[src/rtl/edge_pkg.sv]
// rtl/edge_pkg.sv - shared pixel/frame constants and 3x3 window element indexing
package edge_pkg;

    localparam int PIX_W      = 12;
    localparam int IMG_WIDTH  = 128;
    localparam int IMG_HEIGHT = 128;

    // Bit offset of window element (r,k); r=0 is the oldest row, k=0 the leftmost column.
    function automatic int win_off(input int r, input int k, input int pix_w = PIX_W);
        return pix_w * (3 * r + k);
    endfunction

endpackage

[src/rtl/mem_bram.sv]
// rtl/mem_bram.sv - simple dual-port block RAM with registered read and no reset on contents
module mem_bram #(
    parameter int BRAM_WIDTH = 12,
    parameter int BRAM_DEPTH = 128,
    localparam int ADDR_W    = $clog2(BRAM_DEPTH)
) (
    input  logic                  wr_clk,
    input  logic                  wr_port_en,
    input  logic                  i_wr,
    input  logic [ADDR_W-1:0]     wr_addr,
    input  logic [BRAM_WIDTH-1:0] wr_data,
    input  logic                  rd_clk,
    input  logic                  rd_port_en,
    input  logic [ADDR_W-1:0]     rd_addr,
    output logic [BRAM_WIDTH-1:0] rd_data
);

    logic [BRAM_WIDTH-1:0] mem [BRAM_DEPTH];

    always_ff @(posedge wr_clk) begin
        if (wr_port_en && i_wr) begin
            mem[wr_addr] <= wr_data;
        end
    end

    // Read data holds while the read port is disabled.
    always_ff @(posedge rd_clk) begin
        if (rd_port_en) begin
            rd_data <= mem[rd_addr];
        end
    end

endmodule

[src/rtl/window_3x3_gen.sv]
// rtl/window_3x3_gen.sv - streaming 3x3 neighbourhood generator over two line buffers
module window_3x3_gen #(
    parameter int PIX_W      = edge_pkg::PIX_W,
    parameter int IMG_WIDTH  = edge_pkg::IMG_WIDTH,
    parameter int IMG_HEIGHT = edge_pkg::IMG_HEIGHT,
    localparam int COL_W     = $clog2(IMG_WIDTH),
    localparam int ROW_W     = $clog2(IMG_HEIGHT)
) (
    input  logic               clk,
    input  logic               rst,
    input  logic               i_valid,
    input  logic [PIX_W-1:0]   i_pixel,
    input  logic               i_sof,
    output logic               o_valid,
    output logic [9*PIX_W-1:0] o_window,
    output logic [ROW_W-1:0]   o_row,
    output logic [COL_W-1:0]   o_col,
    output logic               o_frame_done
);

    import edge_pkg::win_off;

    localparam logic [COL_W-1:0] COL_MAX = COL_W'(IMG_WIDTH - 1);
    localparam logic [ROW_W-1:0] ROW_MAX = ROW_W'(IMG_HEIGHT - 1);

    logic [COL_W-1:0] col, cur_col, s1_col;
    logic [ROW_W-1:0] row, cur_row, s1_row;
    logic             s1_valid;
    logic [PIX_W-1:0] s1_pixel;
    logic [PIX_W-1:0] lb0_rd, lb1_rd;
    logic [PIX_W-1:0] win [3][3];

    // A start-of-frame pixel is (0,0) regardless of where the counters were.
    always_comb begin
        cur_col = i_sof ? '0 : col;
        cur_row = i_sof ? '0 : row;
    end

    always_ff @(posedge clk or posedge rst) begin
        if (rst) begin
            col <= '0;
            row <= '0;
        end else if (i_valid) begin
            if (cur_col == COL_MAX) begin
                col <= '0;
                row <= (cur_row == ROW_MAX) ? '0 : cur_row + ROW_W'(1);
            end else begin
                col <= cur_col + COL_W'(1);
                row <= cur_row;
            end
        end
    end

    always_ff @(posedge clk or posedge rst) begin
        if (rst) begin
            s1_valid <= 1'b0;
            s1_pixel <= '0;
            s1_col   <= '0;
            s1_row   <= '0;
        end else begin
            s1_valid <= i_valid;
            if (i_valid) begin
                s1_pixel <= i_pixel;
                s1_col   <= cur_col;
                s1_row   <= cur_row;
            end
        end
    end

    // Writes land one cycle after the read of the same column, so ports never collide.
    mem_bram #(.BRAM_WIDTH(PIX_W), .BRAM_DEPTH(IMG_WIDTH)) u_lb0 (
        .wr_clk     (clk),
        .wr_port_en (s1_valid),
        .i_wr       (s1_valid),
        .wr_addr    (s1_col),
        .wr_data    (s1_pixel),
        .rd_clk     (clk),
        .rd_port_en (i_valid),
        .rd_addr    (cur_col),
        .rd_data    (lb0_rd)
    );

    mem_bram #(.BRAM_WIDTH(PIX_W), .BRAM_DEPTH(IMG_WIDTH)) u_lb1 (
        .wr_clk     (clk),
        .wr_port_en (s1_valid),
        .i_wr       (s1_valid),
        .wr_addr    (s1_col),
        .wr_data    (lb0_rd),
        .rd_clk     (clk),
        .rd_port_en (i_valid),
        .rd_addr    (cur_col),
        .rd_data    (lb1_rd)
    );

    always_ff @(posedge clk or posedge rst) begin
        if (rst) begin
            for (int r = 0; r < 3; r++) begin
                for (int k = 0; k < 3; k++) begin
                    win[r][k] <= '0;
                end
            end
            o_valid      <= 1'b0;
            o_frame_done <= 1'b0;
            o_row        <= '0;
            o_col        <= '0;
        end else begin
            o_valid      <= s1_valid && (s1_row >= ROW_W'(2)) && (s1_col >= COL_W'(2));
            o_frame_done <= s1_valid && (s1_row == ROW_MAX) && (s1_col == COL_MAX);
            if (s1_valid) begin
                for (int r = 0; r < 3; r++) begin
                    win[r][0] <= win[r][1];
                    win[r][1] <= win[r][2];
                end
                win[0][2] <= lb1_rd;
                win[1][2] <= lb0_rd;
                win[2][2] <= s1_pixel;
                o_row     <= s1_row - ROW_W'(1);
                o_col     <= s1_col - COL_W'(1);
            end
        end
    end

    always_comb begin
        o_window = '0;
        for (int r = 0; r < 3; r++) begin
            for (int k = 0; k < 3; k++) begin
                o_window[win_off(r, k, PIX_W) +: PIX_W] = win[r][k];
            end
        end
    end

endmodule

[config.mk]
export PLATFORM = asap7
export DESIGN_NAME = window_3x3_gen
export DESIGN_NICKNAME = d
export VERILOG_FILES = /design/src/rtl/edge_pkg.sv /design/src/rtl/mem_bram.sv /design/src/rtl/window_3x3_gen.sv
export SDC_FILE = /design/constraint.sdc
export NUM_CORES = 2
export LEC_CHECK = 0
export BUFFER_PORTS_ARGS = -buffer_cell BUFx3_ASAP7_75t_R
export CAP_MARGIN = 5
export CORE_MARGIN = 1.2
export CORE_UTILIZATION = 35
export CORNER = TC
export DETAILED_ROUTE_END_ITERATION = 12
export PLACE_DENSITY = 0.51
export SKIP_CTS_REPAIR_TIMING = 1
export SLEW_MARGIN = 20
export SYNTH_ARGS = -nofsm -noshare
export SYNTH_HDL_FRONTEND = slang
export SYNTH_HIERARCHICAL = 1
export SYNTH_MINIMUM_KEEP_SIZE = 0
export SYNTH_SLANG_ARGS = --single-unit
[constraint.sdc]
# times in ps, capacitances in fF
create_clock -name clk -period 1335 [get_ports clk]
set_input_delay 267 -clock clk [delete_from_list [all_inputs] [get_ports clk]]
set_output_delay 267 -clock clk [all_outputs]
set_load 1 [all_outputs]
Word level (Yosys, flattened, before mapping)
Memories as Yosys holds them, arrays and structs flattened. A register that Yosys moved wholly into a read port is not among the register bits.
Cells that the tools add are included.
{ "word_totals": {"wordCells": 42, "n_memories": 2, "in_bits": 16, "output_inout_bits": 124, "register_bits": 165, "ram_bits": 3072} }
{ "op_classes": {"muxes": 7, "n_eq_ne": 4, "reduce_logical": 4, "n_addsub": 4, "order_cmp": 2} }
{ "memory_table": {"columns": ["memory", "depth", "word_bits", "read_ports", "rd_clocked_by_memory_dff", "wr", "line_no", "rtl"], "rows": [
  ["u_lb0.mem", 128, 12, 1, 1, 1, "mem_bram.sv:18", "logic [BRAM_WIDTH-1:0] mem [BRAM_DEPTH];"],
  ["u_lb1.mem", 128, 12, 1, 1, 1, "mem_bram.sv:18", null]
]} }
{ "ops": {"columns": ["operator", "n"], "rows": [
  ["two-way mux 7 bit", 5],
  ["equality test 7 bit, second input constant", 4],
  ["adder 7 x 1 -> 7 bit, second input constant", 2],
  [">= comparator 7 x 2 -> 1 bit, second input constant", 2],
  ["subtractor 7 x 1 -> 7 bit, second input constant", 2],
  ["logical AND 1 bit", 4],
  ["two-way mux 1 bit", 2]
]} }

Logic depth before layout (Yosys ltp)
{ "logic_depth": {"depth_word": 4, "ltp_mapped": 14, "depth_no_buf": 9} }

Hierarchy
The synthesis kept the hierarchy.
{ "by_module_without_submodules": {"columns": ["module", "seq_area_each_um2", "area_each_um2", "n_inst", "cells_per_inst"], "rows": [
  ["mem_bram", 451.397, 1034.786, 2, 8026],
  ["window_3x3_gen", 62.548, 110.283, 1, 756]
]} }

Least setup slack after synthesis
OpenSTA, ideal clock, no wires.
{ "synth_timing": {"path_kind": "input port to flip-flop", "from": "input port i_sof", "to": "register u_lb0.rd_data[6] (read register of u_lb0.mem)", "t_required_ps": 1328.2, "path_stages": 11, "arrival_ps": 660.1, "setup_ps": 6.8, "setup_slack_ps": 668.1, "n_path_buf": 3, "cell_sequence": "BUFx2 BUFx2 NOR2x1 INVx2 AND2x2 BUFx2 OA211x2 OA33x2 AO32x1 OR5x1 OA211x2"} }
{ "synth_between": {"elab_chain_cells": 1} }
{ "synth_lines": {"columns": ["item", "line_no", "rtl"], "rows": [
  ["start: declaration", "window_3x3_gen.sv:13", "input logic i_sof,"],
  ["two-way mux 7 bit", "window_3x3_gen.sv:35", "cur_col = i_sof ? '0 : col;"],
  ["via cur_col[2]", "window_3x3_gen.sv:26", "logic [COL_W-1:0] col, cur_col, s1_col;"],
  ["end: declaration", "mem_bram.sv:15", "output logic [BRAM_WIDTH-1:0] rd_data"]
]} }
The timed path passes the listed nets, and every way through them passes these cells.
A chain may end at the register's enable or synchronous reset.

Final worst setup path
{ "layout_timing": {"from": "input port i_sof", "to": "register u_lb1.rd_data[6] (read register of u_lb1.mem)"} }
{ "layout_between": {"elab_chain_cells": 1} }
{ "layout_lines": {"columns": ["item", "line_no"], "rows": [
  ["two-way mux 7 bit", "window_3x3_gen.sv:35"],
  ["via cur_col[1]", "window_3x3_gen.sv:26"],
  ["end: declaration", "mem_bram.sv:15"]
]} }
The timed path passes the listed nets, and every way through them passes these cells.

==> impl_metrics.env <==
export IMPL_run_status="complete, no violations"
export IMPL_hold_end="u_lb1/mem[6][1]"
export IMPL_leakagePower_nw=2090
export IMPL_cts_sinks=3261
export IMPL_die_w_microns=81.3
export IMPL_criticalPathCategory="in -> reg"
export IMPL_area_sequential_sq_um=965
export IMPL_synth_most_common_cell="AO21x1"
export IMPL_r2r_end="u_lb1/rd_data[6]"
export IMPL_required_ps=1455
export IMPL_finalNetCount=15938
export IMPL_startpoint="i_sof"
export IMPL_fin_worst_skew_ps=13.9
export IMPL_die_area_sq_mm=0.00661
export IMPL_hold_class="reg -> reg"
export IMPL_grt_pass1_vias=121967
export IMPL_drc_errors=0
export IMPL_drive_gt1_share_pct=20.1
export IMPL_die_h_microns=81.3
export IMPL_final_antenna_net_count=0
export IMPL_r2r_start="col[1]"
export IMPL_r2r_slack_ps=587
export IMPL_setup_viol=0
export IMPL_timing_reg2reg_worst_path_depth=10
export IMPL_finalWeightedCongestion=0.568
export IMPL_drt_total_wl_microns=60000
export IMPL_tns_ps=0
export IMPL_p_per_area_mw_per_mm2=3500
export IMPL_grt_ovfl_total=0
export IMPL_netlist_top_cells_area="DFFHQNx1, AO21x1, NOR2x1"
export IMPL_ys_ff_latch=3261
export IMPL_vias=145855
export IMPL_grt_max_degree=134
export IMPL_wire_per_inst_microns=3.51
export IMPL_tightest_slew_ps=316
export IMPL_postSynthAreaPerCell_sq_um=0.130
export IMPL_clock_path_buffers=4
export IMPL_firstDrtPassIters=4
export IMPL_drt_initial_drc_count=3132
export IMPL_post_route_period_util_pct=63.5
export IMPL_max_cap_viol_count=0
export IMPL_cts_root_buffer="BUFx16f"
export IMPL_netlist_area_sq_mm=0.00218
export IMPL_crit_slowest_cell="BUFx3"
export IMPL_core_sq_mm=0.00619
export IMPL_cp_max_fo=106
export IMPL_port_buffers=139
export IMPL_async_reset_ff_share_pct=5.06
export IMPL_ys_types=44
export IMPL_path_clk_slew_ps=16
export IMPL_startpoint_type="input port"
export IMPL_ys_flop_type="DFFHQNx1"
export IMPL_yosys_area_top_type="DFFHQNx1"
export IMPL_cp_cell_sequence="BUFx3, NOR2x2, BUFx10, INVx8, BUFx3, OA211x2, OA21x2, OA33x2, AO32x1, OR5x1, OA211x2"
export IMPL_grt_setup_unrepaired="false"
export IMPL_dp_hpwl_microns=35600
export IMPL_initial_core_util_pct=35.2
export IMPL_hold_viol=0
export IMPL_grt_first_pass_wirelength_microns=83400
export IMPL_design_portCount=140
export IMPL_end_kind="register"
export IMPL_synthToLayoutAreaGrowth_pct=2.83
export IMPL_final_util_pct=36.2
export IMPL_via_per_inst=8.54
export IMPL_slowest_delay_ps=84
export IMPL_hold_depth=2
export IMPL_drv_slew=0
export IMPL_crit_arrival_ps=968
export IMPL_ir_worst_vdd_mv=1.71
export IMPL_insertion_delay_ps=140
export IMPL_min_from="u_lb1/mem[6][1]"
export IMPL_fin_crit_ps=848
export IMPL_cts_buffers=183
export IMPL_synth_cells=16808
export IMPL_fmax_ghz=1.18
export IMPL_fill_cells=28909
export IMPL_cts_htree_levels=4
export IMPL_synth_warning_count=34
export IMPL_std_cell_rows=291
export IMPL_ys_seq_area_share_pct=44.3
export IMPL_synthTopCellsByCount="AO21x1, DFFHQNx1, NOR2x1"
export IMPL_maxSlewHeadroom_pct=1.24
export IMPL_grt_usage_pct=10.4
export IMPL_antenna_cells=0
export IMPL_multi_input_area_sq_mm=0.00105
export IMPL_cts_tree="done"
export IMPL_synth_top_area_share_pct=41.4
report_power, final:
group | switching (W) | internal (W)
clock | 0.00107 | 0.00160
sequential | 0.000141 | 0.00320
combinational | 0.00110 | 0.000749
total | 0.00230 | 0.00554
critical path: cells and delay by family:
kind | cells | cell delay (ps)
compound gates | 5 | 236
buf+inv | 4 | 237
simple gates | 2 | 87
stage by stage:
| stage | power [W] | setup WS (ps) | area, sq um | instances | hold WS [ps] |
|---|---|---|---|---|---|
| after global routing | 0.00804 | 495 | 2240 | 17081 | 66.1 |
| after global placement | 0.00525 | 408 | 2130 | 16695 | 64.8 |
| after floorplan | 0.00486 | 619 | 2190 | 16972 | 61.6 |
| after detailed placement | 0.00525 | 414 | 2130 | 16701 | 64.7 |
| final | 0.00785 | 487 | 2240 | 17081 | 65.6 |
| after CTS | 0.00785 | 582 | 2230 | 17024 | 65.4 |
logic make-up (layout without fill, tap and decap cells):
group,count (synthesis),after routing,share of synthesized area [%]
AND/OR/NAND/NOR,5636,5636,22.8
AO/OA/AOI/OAI,5426,5426,25.5
flip-flops,3261,3261,44.3
buffers and inverters,2469,1557,7.33
XOR/XNOR,15,15,0.110
other,1,165,0.00201
state kept, by name, summed over array words and instances (netlist names):
register and count:
u_lb1/rd_data 12, u_lb0/rd_data 12, s1_row 7, o_row 7, u_lb1/mem 1536, s1_pixel 12
s1_col 7, o_window 108, o_valid 1, row 7, s1_valid 1, o_col 7
u_lb0/mem 1536, o_frame_done 1, col 7
layer usage:
layer  share of wire [%]  routed length [microns]  vias up  global-route usage [%]
M2                    43                    25700    84606                    25.5
M1                     -                        -    54216                       -
M7                     0                        0        -                       0
M6                0.0017                        1        0                       0
M3                    49                    29500     6445                    21.8
M4                   6.3                     3770      586                    1.61
M5                   1.7                     1040        2                    1.27
final cells by class:
cell class / count / area share (%)
tie: 165 / 0.322
multi-input combinational: 11077 / 47.1
tap: 1021 / 1.33
clock buffer: 295 / 4.29
timing repair buffer: 376 / 2.07
sequential: 3261 / 43.1
inverter: 858 / 1.75
clock inverter: 28 / 0.113
cells in the final DEF (no fill, tap or decap), types with 19 or more instances in the layout:
cell type,instances
OR2x2,404
DFFHQNx1,3096
BUFx6f,86
BUFx3,254
OA211x2,939
AND2x2,675
OR3x1,27
INVx4,26
OR4x1,177
INVx1,823
BUFx24,196
AO33x2,78
BUFx4f,40
BUFx16f,24
INVx3,24
AND3x1,174
OR5x1,19
BUFx10,34
AOI211x1,264
NOR2x1,3040
AO221x1,50
DFFASRHQNx1,165
OA221x2,28
BUFx2,35
AO32x1,39
AO21x1,3526
OA21x2,225
OAI21x1,128
TIEHIx1,165
NAND2x1,1097
OA33x2,86
worst max-delay path by stage:
stage	cells past startpoint	slack (ps)	to
after floorplan	1	619	col[0]
after global placement	11	408	u_lb0/rd_data[10]
after detailed placement	11	414	u_lb1/rd_data[6]
after CTS	11	582	u_lb1/rd_data[6]
after global routing	11	495	u_lb0/rd_data[10]
final	11	487	u_lb1/rd_data[6]
No activity file was read; power rests on OpenSTA's default activity.
